### config.mk
export PLATFORM = asap7
export DESIGN_NAME = us_fault_monitor
export DESIGN_NICKNAME = d
export VERILOG_FILES = /design/src/rtl/us_fault_pkg.sv /design/src/rtl/msg_streamer.sv /design/src/rtl/us_fault_monitor.sv
export SDC_FILE = /design/constraint.sdc
export NUM_CORES = 1
export LEC_CHECK = 0
export ABC_CLOCK_PERIOD_IN_PS = 260
export BUFFER_PORTS_ARGS = -buffer_cell BUFx2_ASAP7_75t_R
export CORE_UTILIZATION = 50
export CORNER = BC
export DETAILED_ROUTE_END_ITERATION = 10
export PLACE_DENSITY = 0.83
export RECOVER_POWER = 25
export SYNTH_ARGS = -nofsm -noshare
export SYNTH_HDL_FRONTEND = slang
export SYNTH_SLANG_ARGS = --single-unit
### constraint.sdc
# times in ps, capacitances in fF
create_clock -name clk_50M -period 260 [get_ports clk_50M]
set_input_delay 13 -clock clk_50M [delete_from_list [all_inputs] [get_ports clk_50M]]
set_output_delay 13 -clock clk_50M [all_outputs]
set_load 1 [all_outputs]
### src/rtl/us_fault_pkg.sv
`default_nettype none
// ============================================================================
//  Module      : us_fault_pkg
//  Description : Shared types and constants for the ultrasonic fault monitor:
//                ranger / detector state encodings, ASCII report constants
//                and the report prefix bytes.
//  Revision    : 1.0 - initial release
// ============================================================================
package us_fault_pkg;

    // Ranger sequencing: trigger, wait for echo, measure echo, evaluate.
    typedef enum logic [2:0] {
        IDLE      = 3'd0,
        TRIG      = 3'd1,
        WAIT_RISE = 3'd2,
        MEASURE   = 3'd3,
        EVAL      = 3'd4
    } ranger_state_t;

    // Debounced proximity state.
    typedef enum logic [0:0] {
        FAR  = 1'b0,
        NEAR = 1'b1
    } det_state_t;

    localparam logic [7:0] ASCII_0    = 8'h30;
    localparam logic [7:0] ASCII_HASH = 8'h23;

    localparam int PREFIX_MAX = 8;

    // "FIM-CSU1"
    localparam logic [7:0] PREFIX [0:PREFIX_MAX-1] = '{
        8'h46, 8'h49, 8'h4D, 8'h2D, 8'h43, 8'h53, 8'h55, 8'h31
    };

    function automatic logic [7:0] prefix_byte(input logic [2:0] idx);
        return PREFIX[idx];
    endfunction

endpackage : us_fault_pkg
`default_nettype wire

### src/rtl/msg_streamer.sv
`default_nettype none
// ============================================================================
//  Module      : msg_streamer
//  Description : Streams one ASCII fault report per request over a valid/ready
//                byte interface: PREFIX[0..PREFIX_LEN-1], '0'+count, '#'.
//                One request may queue behind the active report; any further
//                request while queued is dropped and raises a sticky overflow.
//  Ports       : clk, rst        - clock, synchronous active-high reset
//                i_req, i_count  - report request and fault count to print
//                i_ready         - consumer accepts o_data when o_valid
//                o_data, o_valid - report byte stream
//                o_busy          - report active or queued
//                o_overflow      - sticky, a request was dropped
//  Revision    : 1.0 - initial release
// ============================================================================
module msg_streamer
    import us_fault_pkg::*;
#(
    parameter int PREFIX_LEN = 8
)(
    input  logic       clk,
    input  logic       rst,
    input  logic       i_req,
    input  logic [3:0] i_count,
    input  logic       i_ready,
    output logic [7:0] o_data,
    output logic       o_valid,
    output logic       o_busy,
    output logic       o_overflow
);

    localparam logic [3:0] c_digit_idx = 4'(PREFIX_LEN);
    localparam logic [3:0] c_last_idx  = 4'(PREFIX_LEN + 1);

    logic       r_active;
    logic [3:0] r_idx;
    logic [3:0] r_count;
    logic       r_pend;
    logic [3:0] r_pend_count;
    logic       r_overflow;

    logic       w_hs;
    logic       w_last_hs;
    logic [7:0] w_data;

    assign w_hs      = r_active & i_ready;
    assign w_last_hs = w_hs & (r_idx == c_last_idx);

    always_ff @(posedge clk) begin
        if (rst) begin
            r_active     <= 1'b0;
            r_idx        <= 4'd0;
            r_count      <= 4'd0;
            r_pend       <= 1'b0;
            r_pend_count <= 4'd0;
            r_overflow   <= 1'b0;
        end else if (!r_active) begin
            // The pending slot is only ever filled while active, so an idle
            // streamer never has a queued report.
            if (i_req) begin
                r_active <= 1'b1;
                r_idx    <= 4'd0;
                r_count  <= i_count;
            end
        end else begin
            if (w_hs) begin
                if (r_idx == c_last_idx) begin
                    if (r_pend) begin
                        r_idx   <= 4'd0;
                        r_count <= r_pend_count;
                        r_pend  <= 1'b0;
                    end else if (i_req) begin
                        // Request coinciding with the final byte: behaves as
                        // queued-then-started, with no idle cycle in between.
                        r_idx   <= 4'd0;
                        r_count <= i_count;
                    end else begin
                        r_active <= 1'b0;
                    end
                end else begin
                    r_idx <= r_idx + 1'b1;
                end
            end
            if (i_req) begin
                if (r_pend) begin
                    r_overflow <= 1'b1;
                end else if (!w_last_hs) begin
                    r_pend       <= 1'b1;
                    r_pend_count <= i_count;
                end
            end
        end
    end

    // Byte is a pure function of registered index/count, so it holds steady
    // for as long as the consumer stalls.
    always_comb begin
        w_data = 8'h00;
        if (r_active) begin
            if (r_idx < c_digit_idx) begin
                w_data = prefix_byte(r_idx[2:0]);
            end else if (r_idx == c_digit_idx) begin
                w_data = ASCII_0 + {4'h0, r_count};
            end else begin
                w_data = ASCII_HASH;
            end
        end
    end

    assign o_data     = w_data;
    assign o_valid    = r_active;
    assign o_busy     = r_active | r_pend;
    assign o_overflow = r_overflow;

endmodule : msg_streamer
`default_nettype wire

### src/rtl/us_fault_monitor.sv
`default_nettype none
// ============================================================================
//  Module      : us_fault_monitor
//  Description : Ultrasonic ranger with hysteresis/confirmation proximity
//                detector. Schedules trigger pulses, measures echo width with
//                timeout, debounces near/far and on each confirmed far->near
//                edge strobes fault_detect and streams an ASCII report.
//  Ports       : clk_50M, reset          - clock, synchronous active-high reset
//                UV_echo / UV_trig       - sensor echo input / trigger output
//                echo_width, width_valid - last valid width and its strobe
//                echo_timeout            - strobe on timed-out measurement
//                in_box                  - debounced near state
//                fault_detect            - strobe on confirmed far->near
//                fault_count             - decimal fault counter, 0..9
//                msg_data/valid/ready    - report byte stream
//                msg_busy, msg_overflow  - report status
//  Revision    : 1.0 - initial release
// ============================================================================
module us_fault_monitor
    import us_fault_pkg::*;
#(
    parameter int TRIG_CYCLES    = 500,
    parameter int PERIOD_CYCLES  = 3000000,
    parameter int TIMEOUT_CYCLES = 1200000,
    parameter int CNT_W          = 22,
    parameter int NEAR_THRESH    = 16500,
    parameter int FAR_THRESH     = 18000,
    parameter int CONFIRM        = 2,
    parameter int PREFIX_LEN     = 8
)(
    input  logic             clk_50M,
    input  logic             reset,
    input  logic             UV_echo,
    output logic             UV_trig,
    output logic [CNT_W-1:0] echo_width,
    output logic             width_valid,
    output logic             echo_timeout,
    output logic             in_box,
    output logic             fault_detect,
    output logic [3:0]       fault_count,
    output logic [7:0]       msg_data,
    output logic             msg_valid,
    input  logic             msg_ready,
    output logic             msg_busy,
    output logic             msg_overflow
);

    localparam int CONF_W = (CONFIRM < 1) ? 1 : $clog2(CONFIRM + 1);

    localparam logic [CNT_W-1:0]  c_period_last  = CNT_W'(PERIOD_CYCLES - 1);
    localparam logic [CNT_W-1:0]  c_trig_last    = CNT_W'(TRIG_CYCLES - 1);
    localparam logic [CNT_W-1:0]  c_timeout_last = CNT_W'(TIMEOUT_CYCLES - 1);
    localparam logic [CNT_W-1:0]  c_timeout      = CNT_W'(TIMEOUT_CYCLES);
    localparam logic [CNT_W-1:0]  c_near         = CNT_W'(NEAR_THRESH);
    localparam logic [CNT_W-1:0]  c_far          = CNT_W'(FAR_THRESH);
    localparam logic [CONF_W-1:0] c_conf_last    = CONF_W'(CONFIRM - 1);

    // ------------------------------------------------------------------
    // Echo synchroniser
    // ------------------------------------------------------------------
    logic r_echo_meta;
    logic r_echo_s;

    always_ff @(posedge clk_50M) begin
        if (reset) begin
            r_echo_meta <= 1'b0;
            r_echo_s    <= 1'b0;
        end else begin
            r_echo_meta <= UV_echo;
            r_echo_s    <= r_echo_meta;
        end
    end

    // ------------------------------------------------------------------
    // Ranger FSM
    // ------------------------------------------------------------------
    ranger_state_t    r_state;
    ranger_state_t    w_state_nxt;
    logic [CNT_W-1:0] r_cnt;
    logic [CNT_W-1:0] w_cnt_nxt;
    logic [CNT_W-1:0] r_period_cnt;
    logic             r_first;
    logic             w_trig_start;
    logic             w_sample_ok;
    logic             w_sample_to;
    logic [CNT_W-1:0] r_echo_width;
    logic             r_width_valid;
    logic             r_echo_timeout;

    always_comb begin
        w_state_nxt  = r_state;
        w_cnt_nxt    = r_cnt;
        w_trig_start = 1'b0;
        w_sample_ok  = 1'b0;
        w_sample_to  = 1'b0;
        case (r_state)
            IDLE: begin
                // The period counter saturates, so an overrun period starts
                // the next trigger on the first idle cycle.
                if (r_first || (r_period_cnt == c_period_last)) begin
                    w_state_nxt  = TRIG;
                    w_cnt_nxt    = '0;
                    w_trig_start = 1'b1;
                end
            end
            TRIG: begin
                if (r_cnt == c_trig_last) begin
                    w_state_nxt = WAIT_RISE;
                    w_cnt_nxt   = '0;
                end else begin
                    w_cnt_nxt = r_cnt + 1'b1;
                end
            end
            WAIT_RISE: begin
                if (r_echo_s) begin
                    // The rising cycle itself is the first counted high cycle.
                    w_state_nxt = MEASURE;
                    w_cnt_nxt   = CNT_W'(1);
                end else if (r_cnt == c_timeout_last) begin
                    w_state_nxt = EVAL;
                    w_sample_to = 1'b1;
                end else begin
                    w_cnt_nxt = r_cnt + 1'b1;
                end
            end
            MEASURE: begin
                if (r_cnt == c_timeout) begin
                    w_state_nxt = EVAL;
                    w_sample_to = 1'b1;
                end else if (!r_echo_s) begin
                    w_state_nxt = EVAL;
                    w_sample_ok = 1'b1;
                end else begin
                    w_cnt_nxt = r_cnt + 1'b1;
                end
            end
            EVAL: begin
                w_state_nxt = IDLE;
            end
            default: begin
                w_state_nxt = IDLE;
            end
        endcase
    end

    always_ff @(posedge clk_50M) begin
        if (reset) begin
            r_state        <= IDLE;
            r_cnt          <= '0;
            r_period_cnt   <= '0;
            r_first        <= 1'b1;
            r_echo_width   <= '0;
            r_width_valid  <= 1'b0;
            r_echo_timeout <= 1'b0;
        end else begin
            r_state        <= w_state_nxt;
            r_cnt          <= w_cnt_nxt;
            r_width_valid  <= w_sample_ok;
            r_echo_timeout <= w_sample_to;
            if (w_trig_start) begin
                r_first      <= 1'b0;
                r_period_cnt <= '0;
            end else if (r_period_cnt != c_period_last) begin
                r_period_cnt <= r_period_cnt + 1'b1;
            end
            if (w_sample_ok) begin
                r_echo_width <= r_cnt;
            end
        end
    end

    // ------------------------------------------------------------------
    // Near/far detector with hysteresis and N-sample confirmation
    // ------------------------------------------------------------------
    det_state_t        r_det;
    det_state_t        w_det_nxt;
    logic [CONF_W-1:0] r_conf;
    logic [CONF_W-1:0] w_conf_nxt;
    logic              w_near;
    logic              w_far;
    logic              w_opposing;
    logic              w_fault;
    logic              r_fault_detect;
    logic [3:0]        r_fault_count;

    assign w_near = (r_echo_width < c_near);
    assign w_far  = (r_echo_width >= c_far);

    always_comb begin
        w_det_nxt  = r_det;
        w_conf_nxt = r_conf;
        w_opposing = 1'b0;
        w_fault    = 1'b0;
        if (r_width_valid) begin
            w_opposing = (r_det == FAR) ? w_near : w_far;
            if (w_opposing) begin
                if (r_conf == c_conf_last) begin
                    w_det_nxt  = (r_det == FAR) ? NEAR : FAR;
                    w_conf_nxt = '0;
                    w_fault    = (r_det == FAR);
                end else begin
                    w_conf_nxt = r_conf + 1'b1;
                end
            end else begin
                // Neutral or same-state samples break the confirmation run.
                w_conf_nxt = '0;
            end
        end
    end

    always_ff @(posedge clk_50M) begin
        if (reset) begin
            r_det          <= FAR;
            r_conf         <= '0;
            r_fault_detect <= 1'b0;
            r_fault_count  <= 4'd0;
        end else begin
            r_det          <= w_det_nxt;
            r_conf         <= w_conf_nxt;
            r_fault_detect <= w_fault;
            if (w_fault) begin
                r_fault_count <= (r_fault_count == 4'd9) ? 4'd0 : r_fault_count + 1'b1;
            end
        end
    end

    // ------------------------------------------------------------------
    // Report streamer; the request is the fault strobe itself, paired with
    // the already-incremented count.
    // ------------------------------------------------------------------
    msg_streamer #(
        .PREFIX_LEN (PREFIX_LEN)
    ) u_msg_streamer (
        .clk        (clk_50M),
        .rst        (reset),
        .i_req      (r_fault_detect),
        .i_count    (r_fault_count),
        .i_ready    (msg_ready),
        .o_data     (msg_data),
        .o_valid    (msg_valid),
        .o_busy     (msg_busy),
        .o_overflow (msg_overflow)
    );

    assign UV_trig      = (r_state == TRIG);
    assign echo_width   = r_echo_width;
    assign width_valid  = r_width_valid;
    assign echo_timeout = r_echo_timeout;
    assign in_box       = (r_det == NEAR);
    assign fault_detect = r_fault_detect;
    assign fault_count  = r_fault_count;

endmodule : us_fault_monitor
`default_nettype wire

### asap7_excerpts/config.mk
# From asap7/config.mk (excerpt)
# The design's config.mk overrides what is set with ?=.
export DONT_USE_CELLS          = *x1p*_ASAP7* *xp*_ASAP7*
export DONT_USE_CELLS          += SDF* ICG*
export IO_PLACER_H             ?= M4
export IO_PLACER_V             ?= M5
export MIN_ROUTING_LAYER       ?= M2
export MIN_CLK_ROUTING_LAYER   ?= M4
export MAX_ROUTING_LAYER       ?= M7
### asap7_excerpts/tech.lef
# From asap7/lef/asap7_tech_1x_201209.lef (excerpt)
LAYER M2
  TYPE ROUTING ;
  DIRECTION HORIZONTAL ;
  WIDTH 0.018 ;
  PITCH 0.045 0.036 ;
END M2
LAYER M3
  TYPE ROUTING ;
  DIRECTION VERTICAL ;
  PITCH 0.036 ;
  WIDTH 0.018 ;
END M3
LAYER M4
  TYPE ROUTING ;
  DIRECTION HORIZONTAL ;
  PITCH 0.048 ;
  WIDTH 0.024 ;
END M4
LAYER M5
  TYPE ROUTING ;
  DIRECTION VERTICAL ;
  PITCH 0.048 ;
  WIDTH 0.024 ;
END M5
LAYER M6
  TYPE ROUTING ;
  DIRECTION HORIZONTAL ;
  PITCH 0.064 ;
  WIDTH 0.032 ;
END M6
LAYER M7
  TYPE ROUTING ;
  DIRECTION VERTICAL ;
  PITCH 0.064 ;
  WIDTH 0.032 ;
  TYPE ROUTING ;
  DIRECTION VERTICAL ;
END M7
# From asap7/lef/asap7sc7p5t_28_R_1x_220121a.lef (excerpt)
SITE asap7sc7p5t
  CLASS CORE ;
  SIZE 0.054 BY 0.270 ;
END asap7sc7p5t
### asap7_excerpts/setRC.tcl
# From asap7/setRC.tcl (excerpt)
# Resistance in kohm and capacitance in fF, per um of wire. Final timing uses extracted values instead.
set_layer_rc -layer M2 -resistance 4.62311E-02 -capacitance 1.84542E-01
set_layer_rc -layer M3 -resistance 3.63251E-02 -capacitance 1.53955E-01
set_layer_rc -layer M4 -resistance 2.03083E-02 -capacitance 1.89434E-01
set_layer_rc -layer M5 -resistance 1.93005E-02 -capacitance 1.71593E-01
set_layer_rc -layer M6 -resistance 1.18619E-02 -capacitance 1.76146E-01
set_layer_rc -layer M7 -resistance 1.25311E-02 -capacitance 1.47030E-01
set_wire_rc -signal -resistance 3.23151E-02 -capacitance 1.73323E-01
set_wire_rc -clock -resistance 5.13971E-02 -capacitance 1.44549E-01
### asap7_excerpts/cells.lib
/* Parts of the Liberty data used for synthesis and timing (excerpt, values as in the source).
   Cells: for some kinds of gate, the type with the most total area after synthesis of the first
   run. It also covers part of the worst setup path after layout of the first run. Delay tables are
   given for some arcs of that path, cut to the rows and columns near its slews and loads. Of an
   arc's conditions, only those that set its delay on the path are kept. Further tables are
   examples, with their first few index points only. Units and nominal conditions, the same in each
   file, are given once. Everything else is left out. */
/* asap7/lib/NLDM/asap7sc7p5t_AO_RVT_FF_nldm_211120.lib.gz */
library (asap7sc7p5t_AO_RVT_FF_nldm_211120) {
  delay_model : table_lookup;
  capacitive_load_unit (1,ff);
  leakage_power_unit : "1pW";
  time_unit : "1ps";
  voltage_unit : "1V";
  nom_temperature : 0;
  nom_voltage : 0.77;
  operating_conditions (PVT_0P77V_0C) {
    process : 1;
    temperature : 0;
    voltage : 0.77;
  }
  lu_table_template (delay_template_7x7_x1) {
    variable_1 : input_net_transition;
    variable_2 : total_output_net_capacitance;
  }
  cell (AO21x1_ASAP7_75t_R) {
    area : 0.08748;
    pin (Y) {
      direction : output;
      function : "(A1 * A2) + (B)";
      max_capacitance : 46.08;
      timing () {
        related_pin : "A1";
        timing_sense : positive_unate;
        timing_type : combinational;
        cell_fall (delay_template_7x7_x1) {
          index_1 ("10, 20, 40");
          index_2 ("5.76, 11.52");
          values ( \
            "28.649, 42.0583", \
            "31.5558, 44.9752", \
            "36.0342, 49.4996" \
          );
        }
      }
    }
    pin (A1) {
      direction : input;
      capacitance : 0.620008;
    }
    pin (A2) {
      direction : input;
      capacitance : 0.634173;
    }
    pin (B) {
      direction : input;
      capacitance : 0.634463;
    }
  }
}
/* asap7/lib/NLDM/asap7sc7p5t_INVBUF_RVT_FF_nldm_220122.lib.gz */
library (asap7sc7p5t_INVBUF_RVT_FF_nldm_211120) {
  lu_table_template (delay_template_7x7_x1) {
    variable_1 : input_net_transition;
    variable_2 : total_output_net_capacitance;
  }
  cell (BUFx3_ASAP7_75t_R) {
    area : 0.08748;
    pin (Y) {
      direction : output;
      function : "A";
      max_capacitance : 92.16;
      timing () {
        related_pin : "A";
        timing_sense : positive_unate;
        timing_type : combinational;
        cell_fall (delay_template_7x7_x1) {
          index_1 ("5, 10, 20, 40");
          index_2 ("1.44, 2.88, 5.76, 11.52");
          values ( \
            "12.1753, 13.7857, 16.5021, 21.2998", \
            "13.7892, 15.4008, 18.1104, 22.91", \
            "16.8735, 18.4813, 21.196, 26.0084", \
            "21.4569, 23.1935, 26.0286, 30.9357" \
          );
        }
      }
    }
    pin (A) {
      direction : input;
      capacitance : 0.693513;
    }
  }
}
/* asap7/lib/NLDM/asap7sc7p5t_OA_RVT_FF_nldm_211120.lib.gz */
library (asap7sc7p5t_OA_RVT_FF_nldm_211120) {
  lu_table_template (delay_template_7x7_x1) {
    variable_1 : input_net_transition;
    variable_2 : total_output_net_capacitance;
  }
  cell (OAI22x1_ASAP7_75t_R) {
    area : 0.1458;
    pin (Y) {
      direction : output;
      function : "(!A1 * !A2) + (!B1 * !B2)";
      max_capacitance : 46.08;
      timing () {
        related_pin : "B2";
        timing_sense : negative_unate;
        timing_type : combinational;
        when : "(A1 * A2 * !B1)";
        cell_rise (delay_template_7x7_x1) {
          index_1 ("40, 80");
          index_2 ("0.72, 1.44");
          values ( \
            "17.3415, 20.1724", \
            "22.9817, 26.5507" \
          );
        }
      }
    }
    pin (A1) {
      direction : input;
      capacitance : 1.19764;
    }
    pin (A2) {
      direction : input;
      capacitance : 1.33519;
    }
    pin (B1) {
      direction : input;
      capacitance : 1.10439;
    }
    pin (B2) {
      direction : input;
      capacitance : 1.24926;
    }
  }
}
/* asap7/lib/NLDM/asap7sc7p5t_SIMPLE_RVT_FF_nldm_211120.lib.gz */
library (asap7sc7p5t_SIMPLE_RVT_FF_nldm_250407) {
  lu_table_template (delay_template_7x7) {
    variable_1 : input_net_transition;
    variable_2 : total_output_net_capacitance;
  }
  power_lut_template (power_template_7x7) {
    variable_1 : input_transition_time;
    variable_2 : total_output_net_capacitance;
  }
  cell (AND3x1_ASAP7_75t_R) {
    area : 0.08748;
    cell_leakage_power : 64.4823;
    leakage_power () {
      value : 64.4823;
    }
    pin (Y) {
      direction : output;
      function : "(A * B * C)";
      max_capacitance : 46.08;
    }
    pin (A) {
      direction : input;
      capacitance : 0.653322;
    }
    pin (B) {
      direction : input;
      capacitance : 0.612447;
    }
    pin (C) {
      direction : input;
      capacitance : 0.645417;
    }
  }
  cell (NAND3x1_ASAP7_75t_R) {
    area : 0.16038;
    pin (Y) {
      direction : output;
      function : "(!A) + (!B) + (!C)";
      max_capacitance : 46.08;
      timing () {
        related_pin : "A";
        timing_sense : negative_unate;
        timing_type : combinational;
        cell_fall (delay_template_7x7) {
          index_1 ("20, 40");
          index_2 ("2.88, 5.76");
          values ( \
            "13.7999, 19.8334", \
            "17.1297, 24.8583" \
          );
        }
      }
    }
    pin (A) {
      direction : input;
      capacitance : 1.42068;
    }
    pin (B) {
      direction : input;
      capacitance : 1.38196;
    }
    pin (C) {
      direction : input;
      capacitance : 1.33341;
    }
  }
  cell (NOR3x1_ASAP7_75t_R) {
    area : 0.16038;
    pin (Y) {
      direction : output;
      function : "(!A * !B * !C)";
      max_capacitance : 46.08;
      timing () {
        related_pin : "C";
        timing_sense : negative_unate;
        timing_type : combinational;
        cell_rise (delay_template_7x7) {
          index_1 ("10, 20");
          index_2 ("1.44, 2.88, 5.76");
          values ( \
            "11.7959, 15.6002, 23.1155", \
            "13.5106, 17.5203, 25.0658" \
          );
        }
      }
    }
    pin (A) {
      direction : input;
      capacitance : 1.43523;
    }
    pin (B) {
      direction : input;
      capacitance : 1.39649;
    }
    pin (C) {
      direction : input;
      capacitance : 1.3572;
    }
  }
  cell (OR3x1_ASAP7_75t_R) {
    area : 0.08748;
    cell_leakage_power : 72.8067;
    leakage_power () {
      value : 72.8067;
    }
    pin (Y) {
      direction : output;
      function : "(A) + (B) + (C)";
      max_capacitance : 46.08;
      internal_power () {
        related_pin : "C";
        rise_power (power_template_7x7) {
          index_1 ("5, 10, 20");
          index_2 ("0.72, 1.44, 2.88");
          values ( \
            "0.327337, 0.338049, 0.346841", \
            "0.319188, 0.327706, 0.337795", \
            "0.311544, 0.319161, 0.328549" \
          );
        }
      }
    }
    pin (A) {
      direction : input;
      capacitance : 0.653695;
    }
    pin (B) {
      direction : input;
      capacitance : 0.613187;
    }
    pin (C) {
      direction : input;
      capacitance : 0.646268;
    }
  }
}
/* asap7/lib/NLDM/asap7sc7p5t_SEQ_RVT_FF_nldm_220123.lib */
library (asap7sc7p5t_SEQ_RVT_FF_nldm_220123) {
  lu_table_template (delay_template_7x7) {
    variable_1 : input_net_transition;
    variable_2 : total_output_net_capacitance;
  }
  power_lut_template (passive_power_template_7x1) {
    variable_1 : input_transition_time;
  }
  cell (DFFHQNx1_ASAP7_75t_R) {
    area : 0.2916;
    leakage_power () {
      value : 150.698;
    }
    pin (QN) {
      direction : output;
      function : "IQN";
      max_capacitance : 46.08;
      timing () {
        related_pin : "CLK";
        timing_sense : non_unate;
        timing_type : rising_edge;
        cell_fall (delay_template_7x7) {
          index_1 ("20, 40");
          index_2 ("1.44, 2.88, 5.76");
          values ( \
            "40.0331, 45.8049, 54.6668", \
            "43.9543, 49.7248, 58.5865" \
          );
        }
      }
    }
    pin (CLK) {
      direction : input;
      capacitance : 0.52201;
      internal_power () {
        when : "(!D * !QN)";
        fall_power (passive_power_template_7x1) {
          index_1 ("5, 10");
          values ( \
            "0.729938, 0.724046" \
          );
        }
      }
    }
    pin (D) {
      direction : input;
      capacitance : 0.62135;
    }
    ff (IQN,IQNN) {
      clocked_on : "CLK";
      next_state : "!D";
    }
  }
}
# Yosys cells after proc, flatten, opt, wreduce, memory -nomap -nowiden
# Memory sizes are Yosys's and may differ from the RTL's.
# Cells that the tools add are included.
[word_totals]
latch_bits = 0
mem_count = 1
mem_bits_ro = 64
regBits = 97
output_inout_bits = 42
inputBits = 4
elab_cells = 124
ramBits = 0
[op_classes]
mul = 0
mux = 56
div = 0
n_reduce_logical = 10
shift = 0
bitwise = 7
eq_ne = 21
n_addsub = 6
n_lt_le_gt_ge = 4
[memory_table]
columns = ["memory", "depth", "word_bits", "read_ports", "rd_clocked_by_memory_dff", "write_ports", "line", "rtl"]
rows = [
  ["(no name shown)", 8, 8, 1, 0, 0, "us_fault_pkg.sv:37", "return PREFIX[idx];"],
]
[ops]
columns = ["cell", "n"]
rows = [
  ["$mux 22", 6],
  ["$pmux 22 s4", 1],
  ["$add 22x1->22 const B", 2],
  ["$eq 22x21->1 const B", 2],
  ["$mux 4", 11],
  ["$mux 8", 5],
  ["$mux 1", 23],
  ["$eq 22x22->1 const B", 1],
  ["$eq 22x9->1 const B", 1],
  ["$ge 22x15->1 const B", 1],
  ["$lt 22x15->1 const B", 1],
  ["$ne 22x22->1 const B", 1],
  ["$mux 3", 6],
  ["$eq 4x4->1 const B", 3],
  ["$pmux 3 s4", 1],
  ["$ne 2x2->1 const B", 5],
  ["$ne 3x3->1 const B", 3],
  ["$add 4x1->4 const B", 2],
  ["$reduce_and 4->1", 2],
  ["$add 6x4->7 const A", 1],
  ["$eq 3x2->1 const B", 2],
  ["$reduce_and 3->1", 2],
  ["$reduce_and 5->1", 1],
  ["$ge 4x4->1 const B", 1],
  ["other kinds (16)", 20],
]

# Logic depth before layout (Yosys ltp)
# Gate-level depths: netlist of the first run.
[depth]
ltp_word = 6
depth_mapped = 8
mapped_depth_nobuf = 6

# Modules after synthesis
# Synthesis of the first run repeated with hierarchy kept, for this count alone.
[unflattened]
cells_unflattened = 637
area_unflattened_um2 = 77.595
[modules_own_cells]
columns = ["module", "instances", "cells_per_inst", "seq_area_each_um2", "area_per_inst_um2"]
rows = [
  ["us_fault_monitor", 1, 508, 23.911, 62.811],
  ["msg_streamer", 1, 129, 4.374, 14.784],
]

# Worst setup path after synthesis of the first run
# Ideal clock, no wire load.
[synth_path]
path_type = "reg2reg"
startpoint = "reg r_period_cnt[1]"
endpoint = "reg r_period_cnt[21]"
period_less_slack_ps = 264.7
stages_incl_launch_ff = 8
setup_ps = 14.9
n_path_buf = 1
slack_ps = -4.7
arrival_ps = 249.8
cell_sequence = "DFFHQNx1 > OR4x2 > OR5x1 > OR5x1 > BUFx6f > OR5x1 > XNOR2x1 > AND2x4"
[synth_between]
elab_chain_cells = 5
word_cells_on_any_way = 7
[synth_rtl]
columns = ["item", "line", "rtl"]
rows = [
  ["from (decl)", "us_fault_monitor.sv:81", "logic [CNT_W-1:0] r_period_cnt;"],
  ["from (signal assigned)", "us_fault_monitor.sv:164", "r_period_cnt <= r_period_cnt + 1'b1;"],
  ["parallel branches: the longest is 5 deep, another holds $add 22x1->22", "--", ""],
]
# Several ways; the timed one is not identified.
# A chain may end at the register's enable or synchronous reset.

# Worst setup path in the final report of the first run
[layout_path]
startpoint = "reg r_period_cnt[3]"
endpoint = "reg r_cnt[6]"
[layout_between]
elab_chain_cells = 4
[layout_rtl]
columns = ["item", "line", "rtl"]
rows = [
  ["$eq 22x22->1", "us_fault_monitor.sv:100", "if (r_first || (r_period_cnt == c_period_last)) begin"],
  ["$logic_or 1x1->1", "us_fault_monitor.sv:100", ""],
  ["$ne 2x2->1 (no source line)", "--", ""],
  ["$reduce_and 5->1 (no source line)", "--", ""],
  ["to (signal assigned)", "us_fault_monitor.sv:157", "r_cnt <= w_cnt_nxt;"],
  ["to (decl)", "us_fault_monitor.sv:79", "logic [CNT_W-1:0] r_cnt;"],
]
# No other way between the ends.

# Use of the excerpt's cells after synthesis of the first run
[synth_cell_usage]
columns = ["cell_type", "n", "area_um2"]
rows = [
  ["DFFHQNx1", 97, 28.285],
  ["OR3x1", 50, 4.374],
  ["AND3x1", 47, 4.112],
  ["AO21x1", 22, 1.925],
  ["OAI22x1", 7, 1.021],
  ["NOR3x1", 4, 0.642],
  ["NAND3x1", 3, 0.481],
  ["BUFx3", 1, 0.087],
  ["types not in the excerpt (31)", 377, 35.225],
  ["all cells", 608, 76.151],
]

# Slew, load and delay along the final worst setup path of the first run
# With extracted wires. A load is pins plus wire; the timer also models wire resistance, so a delay can differ from the table's value at that load.
[layout_launch]
path_type = "reg2reg"
launch_clock_arrival_ps = 50.9
[layout_path_arcs]
columns = ["cell_type", "arc", "edge_in_out", "wire_delay_in_ps", "in_slew_ps", "fanout", "load_cap_fF", "cell_delay_ps", "out_arrival_ps"]
rows = [
  ["DFFHQNx1", "CLK to QN", "rise to fall", 0.0, 22.9, 3, 2.31, 44.0, 94.9],
  ["OR4x2", "A to Y", "fall to fall", 0.2, 22.3, 2, 1.54, 32.4, 127.5],
  ["BUFx3", "A to Y", "fall to fall", 0.1, 12.1, 5, 4.85, 17.7, 145.3],
  ["NOR3x1", "C to Y", "fall to rise", 0.4, 12.0, 3, 3.47, 17.4, 163.2],
  ["NAND3x1", "A to Y", "rise to fall", 0.2, 27.8, 4, 4.00, 17.5, 180.9],
  ["AO21x1", "A1 to Y", "fall to fall", 0.3, 26.6, 8, 7.28, 36.0, 217.2],
  ["OR3x1", "B to Y", "fall to fall", 0.8, 41.1, 7, 10.02, 50.2, 268.2],
  ["OAI22x1", "B2 to Y", "fall to rise", 1.4, 57.0, 1, 0.74, 19.8, 289.4],
]
[layout_path_end]
arrival_ps = 289.5
t_required_ps = 298.3
slack_ps = 8.8

==> results.txt, run 1 <==
The run finished, with violations left. The final reports fail on hold timing. After synthesis the cells add up to about 76 um2. The floorplan row count is 45. The critical path in this run is classified as reg2reg. For this design the static power due to leakage is around 56 nW. The die covers about 200 um2. The number of global-route vias before repair is around 5400. The detailed-route wire length came out at between 1000 and 1500 um. The number of endpoints with negative hold slack in the final report came out at 1. The number of buffers inserted by port buffering is 44. The sequential cell area fraction in the yosys report is 0.371. The first detailed-routing pass ran for 4 iterations. The share of Yosys cell area claimed by the top area cell type came out at 0.371. By area the synthesized netlist is led by DFFHQNx1_ASAP7_75t_R (37%), OR3x1_ASAP7_75t_R (5.7%), AND3x1_ASAP7_75t_R (5.4%), NAND2x1_ASAP7_75t_R (5.3%), OA211x2_ASAP7_75t_R (5.2%). The post-CTS clock slew at the launch and capture registers of the worst setup and hold paths came out at between 20 and 25 ps. The clock tree buffer depth is 2. The total of fill cells in the finished design is between 700 and 800. For this configuration, the core starts out at a cell density of 0.509.

The number of antenna diodes in the final layout is 0. The utilization after layout is 0.566. The number of buffers inserted by post-CTS setup repair came out at 0.

The number of slew-limit violations in the final report is 0. The final worst-path cycle share is 0.966. Synthesis produced a netlist whose cell count is roughly 610. The CTS tree is done. The M4 usage came out at 0.0196. The TritonCTS buffer count is 9. The number of levels in the clock H-tree came out at 3. The layer flagged by global routing as most heavily used is M2. The routed via count divided by cell count is 7.59. The final-report setup violation count is 0.

Total power for the finished layout comes to between 1.5 and 2 mW. For this run, global-route usage on M2 was measured as 0.197. The worst setup path is launched from a register. The area inside the core boundary is around 150 um2. At the later pin of the worst-skew pair, clock insertion delay measures 52 ps.

The arrival time reported for the critical path endpoint came out at slightly below 300 ps. Of the total synthesized cell area, the portion taken by AND, OR, NAND and NOR gates is 0.311. Of the total synthesized cell area, the portion taken by full adders, half adders and majority gates is 0.00172. The actual transition at the worst max-transition pin came out at 128 ps. The post-synthesis area per instance is 0.125 um2.

The path type of the worst min-delay path is in2reg. Among all flip-flop cells after synthesis, the most frequent one is DFFHQNx1_ASAP7_75t_R. The congestion estimate from routability-driven global placement came to a little under 0.6. For this design the ratio of total power to cell area is about 18000 nW/um2. Subtracting the final worst setup slack from the clock period gives between 200 and 300 ps. The fraction of synthesized cell area in xor and xnor cells came out at 0.00862.

Across all hold checks on the routed design, the worst slack comes to -1.13 ps. Summing all non-filler instances in the final layout gives an area of roughly 85 um2. The signal on the critical path passes through OR4x2, BUFx3, NOR3x1, NAND3x1, AO21x1, OR3x1, OAI22x1. Synthesis produced a netlist with a net count of 612. The buffers plus inverters on the worst setup path is 1. Headroom to the max-slew limit came out at 0.598.

The clock tree root driver cell is BUFx4_ASAP7_75t_R. The number of storage elements in the synthesis netlist is 97. The number of design-rule violations left by the first detailed-router iteration came out at 179. The vertical die dimension is roughly 14 um. The peak per-stage delay on the critical path came out at 50 ps.

The fraction of synthesis flops using an asynchronous set or reset pin is 0. In the final layout, the multi-input gates occupy between 40 and 50 um2. The count of different cell masters after synthesis is 39. The complex-gate fraction of the synthesized area is 0.225. Setup repair after global routing left no endpoint under its margin.

The number of warnings issued by yosys came out at 1. The overall overflow remaining after global route is 0. The largest individual stage delay along the critical path comes from the cell OR3x1_ASAP7_75t_R.

The global-route wire length before repair is around 2500 um. The half-perimeter wire length after placement is 1110 um. VDD sags by at most 4.91 mV. Counting instances in the post-synthesis netlist gives the leading cell types as DFFHQNx1_ASAP7_75t_R (97), INVx1_ASAP7_75t_R (75), OR3x1_ASAP7_75t_R (50). The nature of the critical path endpoint is a register.

The count of clock tree sinks is just under 100. For this design the top-level I/O count stands at 46. The required time of the critical path came out at a little under 300 ps. After detailed placement, the total cell area comes to just over 80 um2. The area growth from synthesis to final layout came out at 11.3%. The share of cells above drive strength 1 came out at 0.307. The worst clock skew is about 4.6 ps.

The final antenna-violating net count is 0. Summed over all instances, the cell type with the most area after synthesis is DFFHQNx1_ASAP7_75t_R. The routed wire length per instance is slightly below 2 um. The die is ~14 um wide.

The max-capacitance violation count is 0. By instance count, the leading cell after synthesis is DFFHQNx1_ASAP7_75t_R. Grouping stages by cell kind, the critical path spends the most delay in simple AND/OR/NAND/NOR gates. By area, the combinational part of the netlist is dominated by simple AND/OR/NAND/NOR gates.

The peak fanout along the critical path is 8. The combined flip-flop and latch cell area came out at 28.3 um2. In the final design database the tool counted 667 nets.

Entering global routing, the biggest net connects 38 pins. The via count is ~5800. Derived from the worst setup path, the maximum achievable clock frequency is roughly 4 GHz. The overall routing resource usage came out at 0.0897. The M3 demand-to-capacity share in global routing is 0.189.

In the routed design, unresolved DRC markers number 0.
-- sequential cells by signal (all words and copies together) (netlist names) --
register                     count
echo_width                      22
r_cnt                           22
r_period_cnt                    22
fault_count                      4
u_msg_streamer.r_count           4
u_msg_streamer.r_idx             4
u_msg_streamer.r_pend_count      4
r_state                          3
r_conf                           2
echo_timeout                     1
fault_detect                     1
in_box                           1
r_echo_meta                      1
r_echo_s                         1
r_first                          1
u_msg_streamer.o_overflow        1
u_msg_streamer.o_valid           1
u_msg_streamer.r_pend            1
width_valid                      1
-- placed cells by master, fill, tap and decap left out, types with 21 or more instances in the layout --
cell,Yosys,routed
BUFx2_ASAP7_75t_R,37,50
OR2x2_ASAP7_75t_R,22,22
BUFx3_ASAP7_75t_R,1,31
OR3x1_ASAP7_75t_R,50,50
NOR2x1_ASAP7_75t_R,21,21
NAND2x1_ASAP7_75t_R,46,46
AND3x1_ASAP7_75t_R,47,47
DFFHQNx1_ASAP7_75t_R,97,97
OA211x2_ASAP7_75t_R,34,34
INVx1_ASAP7_75t_R,75,75
AO21x1_ASAP7_75t_R,22,22
-- cell families after synthesis --
family | count (synthesis)
flops | 97
fa+ha+maj | 1
xor+xnor | 4
buf+inv | 114
simple gates | 254
compound gates | 137
other cells | 1
-- per-stage QoR --
step                      setup slack, ps  instances  setup TNS (ps)  hold slack (ps)
after global placement               12.4        738               0             28.2
final                                8.82        758               0            -1.13
after CTS                            9.85        758               0             4.87
after global routing                 1.54        758               0             4.62
after floorplan                     -3.93        608           -3.93             15.2
after detailed placement             9.59        738               0             28.3
-- power by group --
part / internal (mW) / total, mW / switching (mW) / leakage (nW)
Sequential: 0.617 / 0.649 / 0.0317 / 16.0
Combinational: 0.212 / 0.505 / 0.293 / 38.4
Clock: 0.155 / 0.369 / 0.213 / 1.61
-- final cells by class --
cell class | instances | area share
clock inverters | 5 | 0.00860
multi-input cells | 396 | 0.491
well taps | 90 | 0.0310
flip-flops and latches | 97 | 0.334
repair buffers | 83 | 0.0793
inverters | 75 | 0.0387
clock buffers | 11 | 0.0169
tie cells | 1 | 0.000516
-- timing repair --
action                                 4_1_cts  5_1_grt
gates resized for setup                      0        0
endpoints found under the hold margin        2        0
setup endpoints to repair                    0        0
hold buffers                                 4        0
-- path summary, 6_finish.rpt --
check | from | to | slack [ps] | cells after the start
setup reg to reg | r_period_cnt[3] | r_cnt[6] | 9 | 7
setup / recovery | r_period_cnt[3] | r_cnt[6] | 9 | 7
hold / removal | reset | r_state[1] | -1 | 3
hold reg to reg | r_echo_meta | r_echo_s | 33 | 1
-- tightest hold or removal path, delay by kind of cell --
family | cells | cell delay (ps)
AO/OA/AOI/OAI | 1 | 12
buffers and inverters | 2 | 35
-- routing by layer --
layer / vias up / routed length (um)
M7: - / 0
M3: 367 / 779
M6: 0 / 2
M1: 2261 / -
M4: 38 / 135
M5: 3 / 35
M2: 3083 / 542
Power figures use the tool's default switching activity.
==> run 2, diff against run 1 <==
--- a/config.mk
+++ b/config.mk
@@ -7,11 +7,14 @@
 export LEC_CHECK = 0
 export ABC_CLOCK_PERIOD_IN_PS = 260
 export BUFFER_PORTS_ARGS = -buffer_cell BUFx2_ASAP7_75t_R
+export CORE_MARGIN = 1
 export CORE_UTILIZATION = 50
 export CORNER = BC
 export DETAILED_ROUTE_END_ITERATION = 10
 export PLACE_DENSITY = 0.83
 export RECOVER_POWER = 25
+export SETUP_SLACK_MARGIN = 15.0
 export SYNTH_ARGS = -nofsm -noshare
 export SYNTH_HDL_FRONTEND = slang
 export SYNTH_SLANG_ARGS = --single-unit
+export TNS_END_PERCENT = 1
==> results.txt, run 2 (synthesis results as in run 1) <==
The number of endpoints with negative hold slack in the final report came to 1. The via count came out at 5759. Timing would allow up to a little over 4 GHz. The final reports fail on hold timing. The detailed-route wire length came out at between 1000 and 1500 um. The die outline width came out at approximately 14 um. The number of diodes came out at 0.

The utilization after layout is 0.567. The clock passes through at most 2 buffers. The overall die area came out at between 200 and 250 um2. The number of slew-limit violations in the final report was 0. The minimum clock period came out at ~250 ps. The number of iterations in the first detailed-routing pass is 4.

The nature of the critical path endpoint is a register. The pin count of the biggest net entering global routing came out at 38. The static leakage is 56.1 nW. After floorplanning, the core was sized to cover between 100 and 150 um2. The post-CTS clock slew at the launch and capture registers of the worst setup and hold paths is between 20 and 25 ps. The final estimated routing congestion in global placement is 0.588. The number of nets in the finished design came out at 667. For this run, design rule violations remaining after detail routing come to 0. The first global-routing pass estimated around 2500 um of wire. The max-capacitance violation count is 0. The worst-case vdd ir drop came out at around 4.9 mV.

The vertical die dimension came out at approximately 14 um. The number of buffers inserted by port buffering came out at 44. The final worst hold slack came out at -2.30 ps. The tightest min-delay check is of the in2reg type.

The arrival time reported for the critical path endpoint came out at a little under 300 ps. The count of clock tree sinks came out at just under 100. On the final layout, the worst clock skew is between 4 and 5 ps. In the layout the commonest cells are DFFHQNx1_ASAP7_75t_R (97), INVx1_ASAP7_75t_R (75), BUFx2_ASAP7_75t_R (50), OR3x1_ASAP7_75t_R (49), AND3x1_ASAP7_75t_R (47). The peak fanout along the critical path is 11. The floorplan has 45 rows. Setup repair after global routing could not meet its margin everywhere. The max-slew headroom at the worst pin came out at 0.590.

The final-report setup violation count came out at 0. The critical path in this run is classified as reg2reg. The routed wire length per instance is 1.97 um.

At the worst endpoint, the required time is approximately 300 ps. The final antenna-violating net count came out at 0. After global routing the overflow that remains totals 0. The CTS tree is done. The area growth from synthesis to layout is 11.4%.

The overall routing resource usage came out at 0.0897. The TritonCTS buffer count is 9. The number of design-rule violations left by the first detailed-router iteration came out at 162. Leaving out fill and tap cells, the most frequent cell in the layout is DFFHQNx1_ASAP7_75t_R. The routed via count divided by cell count is roughly 7.6. The worst setup path is launched from a register. CTS placed an instance of BUFx4_ASAP7_75t_R at the clock tree root. The insertion delay of the later-clocked pin in the worst-skew pair is 51 ps. The half-perimeter wire length after placement came out at 1110 um.

The actual transition at the worst max-transition pin came out at 131 ps. The number of global-route vias before repair is roughly 5400. Dividing the final minimum period by the clock period gives 0.954. The final-layout setup total negative slack is 0 ps. The initial core utilization came out at 0.509.

The number of I/O pins came out at 46. The number of levels in the clock H-tree came out at 3. The share of cells above drive strength 1 is 0.311. For this design the ratio of total power to cell area is between 15000 and 20000 nW/um2.

The run finished, with violations left.
[run 2: critical path, stage by stage (launching register included)]
cell	delay [ps]
DFFHQNx1_ASAP7_75t_R	50
OR4x1_ASAP7_75t_R	36
OR5x1_ASAP7_75t_R	41
OR3x1_ASAP7_75t_R	27
AOI211x1_ASAP7_75t_R	18
BUFx3_ASAP7_75t_R	24
OA31x2_ASAP7_75t_R	25
OA21x2_ASAP7_75t_R	15
[run 2: what timing repair did]
item,in CTS,in global routing
setup buffers,0,0
gates cloned,0,0
hold buffers,4,0
resized for setup,1,3
setup endpoints to repair,10,23
endpoints found under the hold margin,2,0
[run 2: final cells by class]
class | count | area [um2]
tie cells | 1 | 0.0437
well taps | 90 | 2.62
clock inverters | 5 | 0.729
clock buffers | 11 | 1.43
repair buffers | 83 | 6.72
fillers | 767 | 64.8
inverters | 75 | 3.28
multi-input cells | 396 | 41.7
flip-flops and latches | 97 | 28.3
[run 2: path summary, 6_finish.rpt]
check,startpoint,end,cells after the start,slack (ps)
hold reg to reg,r_echo_meta,r_echo_s,1,33
setup / recovery,r_cnt[1],r_cnt[10],7,12
hold / removal,reset,r_state[1],3,-2
setup reg to reg,r_cnt[1],r_cnt[10],7,12
[run 2: stage by stage]
| stage | hold slack (ps) | std cells | instance area, um2 | total power, mW | setup slack (ps) |
|---|---|---|---|---|---|
| CTS | 4.87 | 758 | 84.8 | 1.52 | 10.7 |
| global placement | 28.2 | 738 | 82.3 | 1.16 | 12.4 |
| global route | 4.62 | 758 | 84.8 | 1.57 | 9.08 |
| detailed placement | 28.3 | 738 | 82.3 | 1.17 | 9.59 |
| finish | -2.30 | 758 | 84.8 | 1.53 | 11.9 |
| floorplan | 15.2 | 608 | 76.2 | 1.10 | -3.93 |
[run 2: layer usage]
metal  wire, um  up-vias  track usage  part of all wire
M7            0        -            0                 0
M6            5        0            0            0.0034
M5           36        5       0.0280             0.024
M4          135       38       0.0196             0.090
M3          778      366        0.189              0.52
M2          537     3089        0.197              0.36
M1            -     2261            -                 -
[run 2: power by group]
group	total [mW]	internal, mW	switching [mW]
logic	0.512	0.217	0.295
clock network	0.368	0.156	0.212
registers	0.649	0.617	0.0317
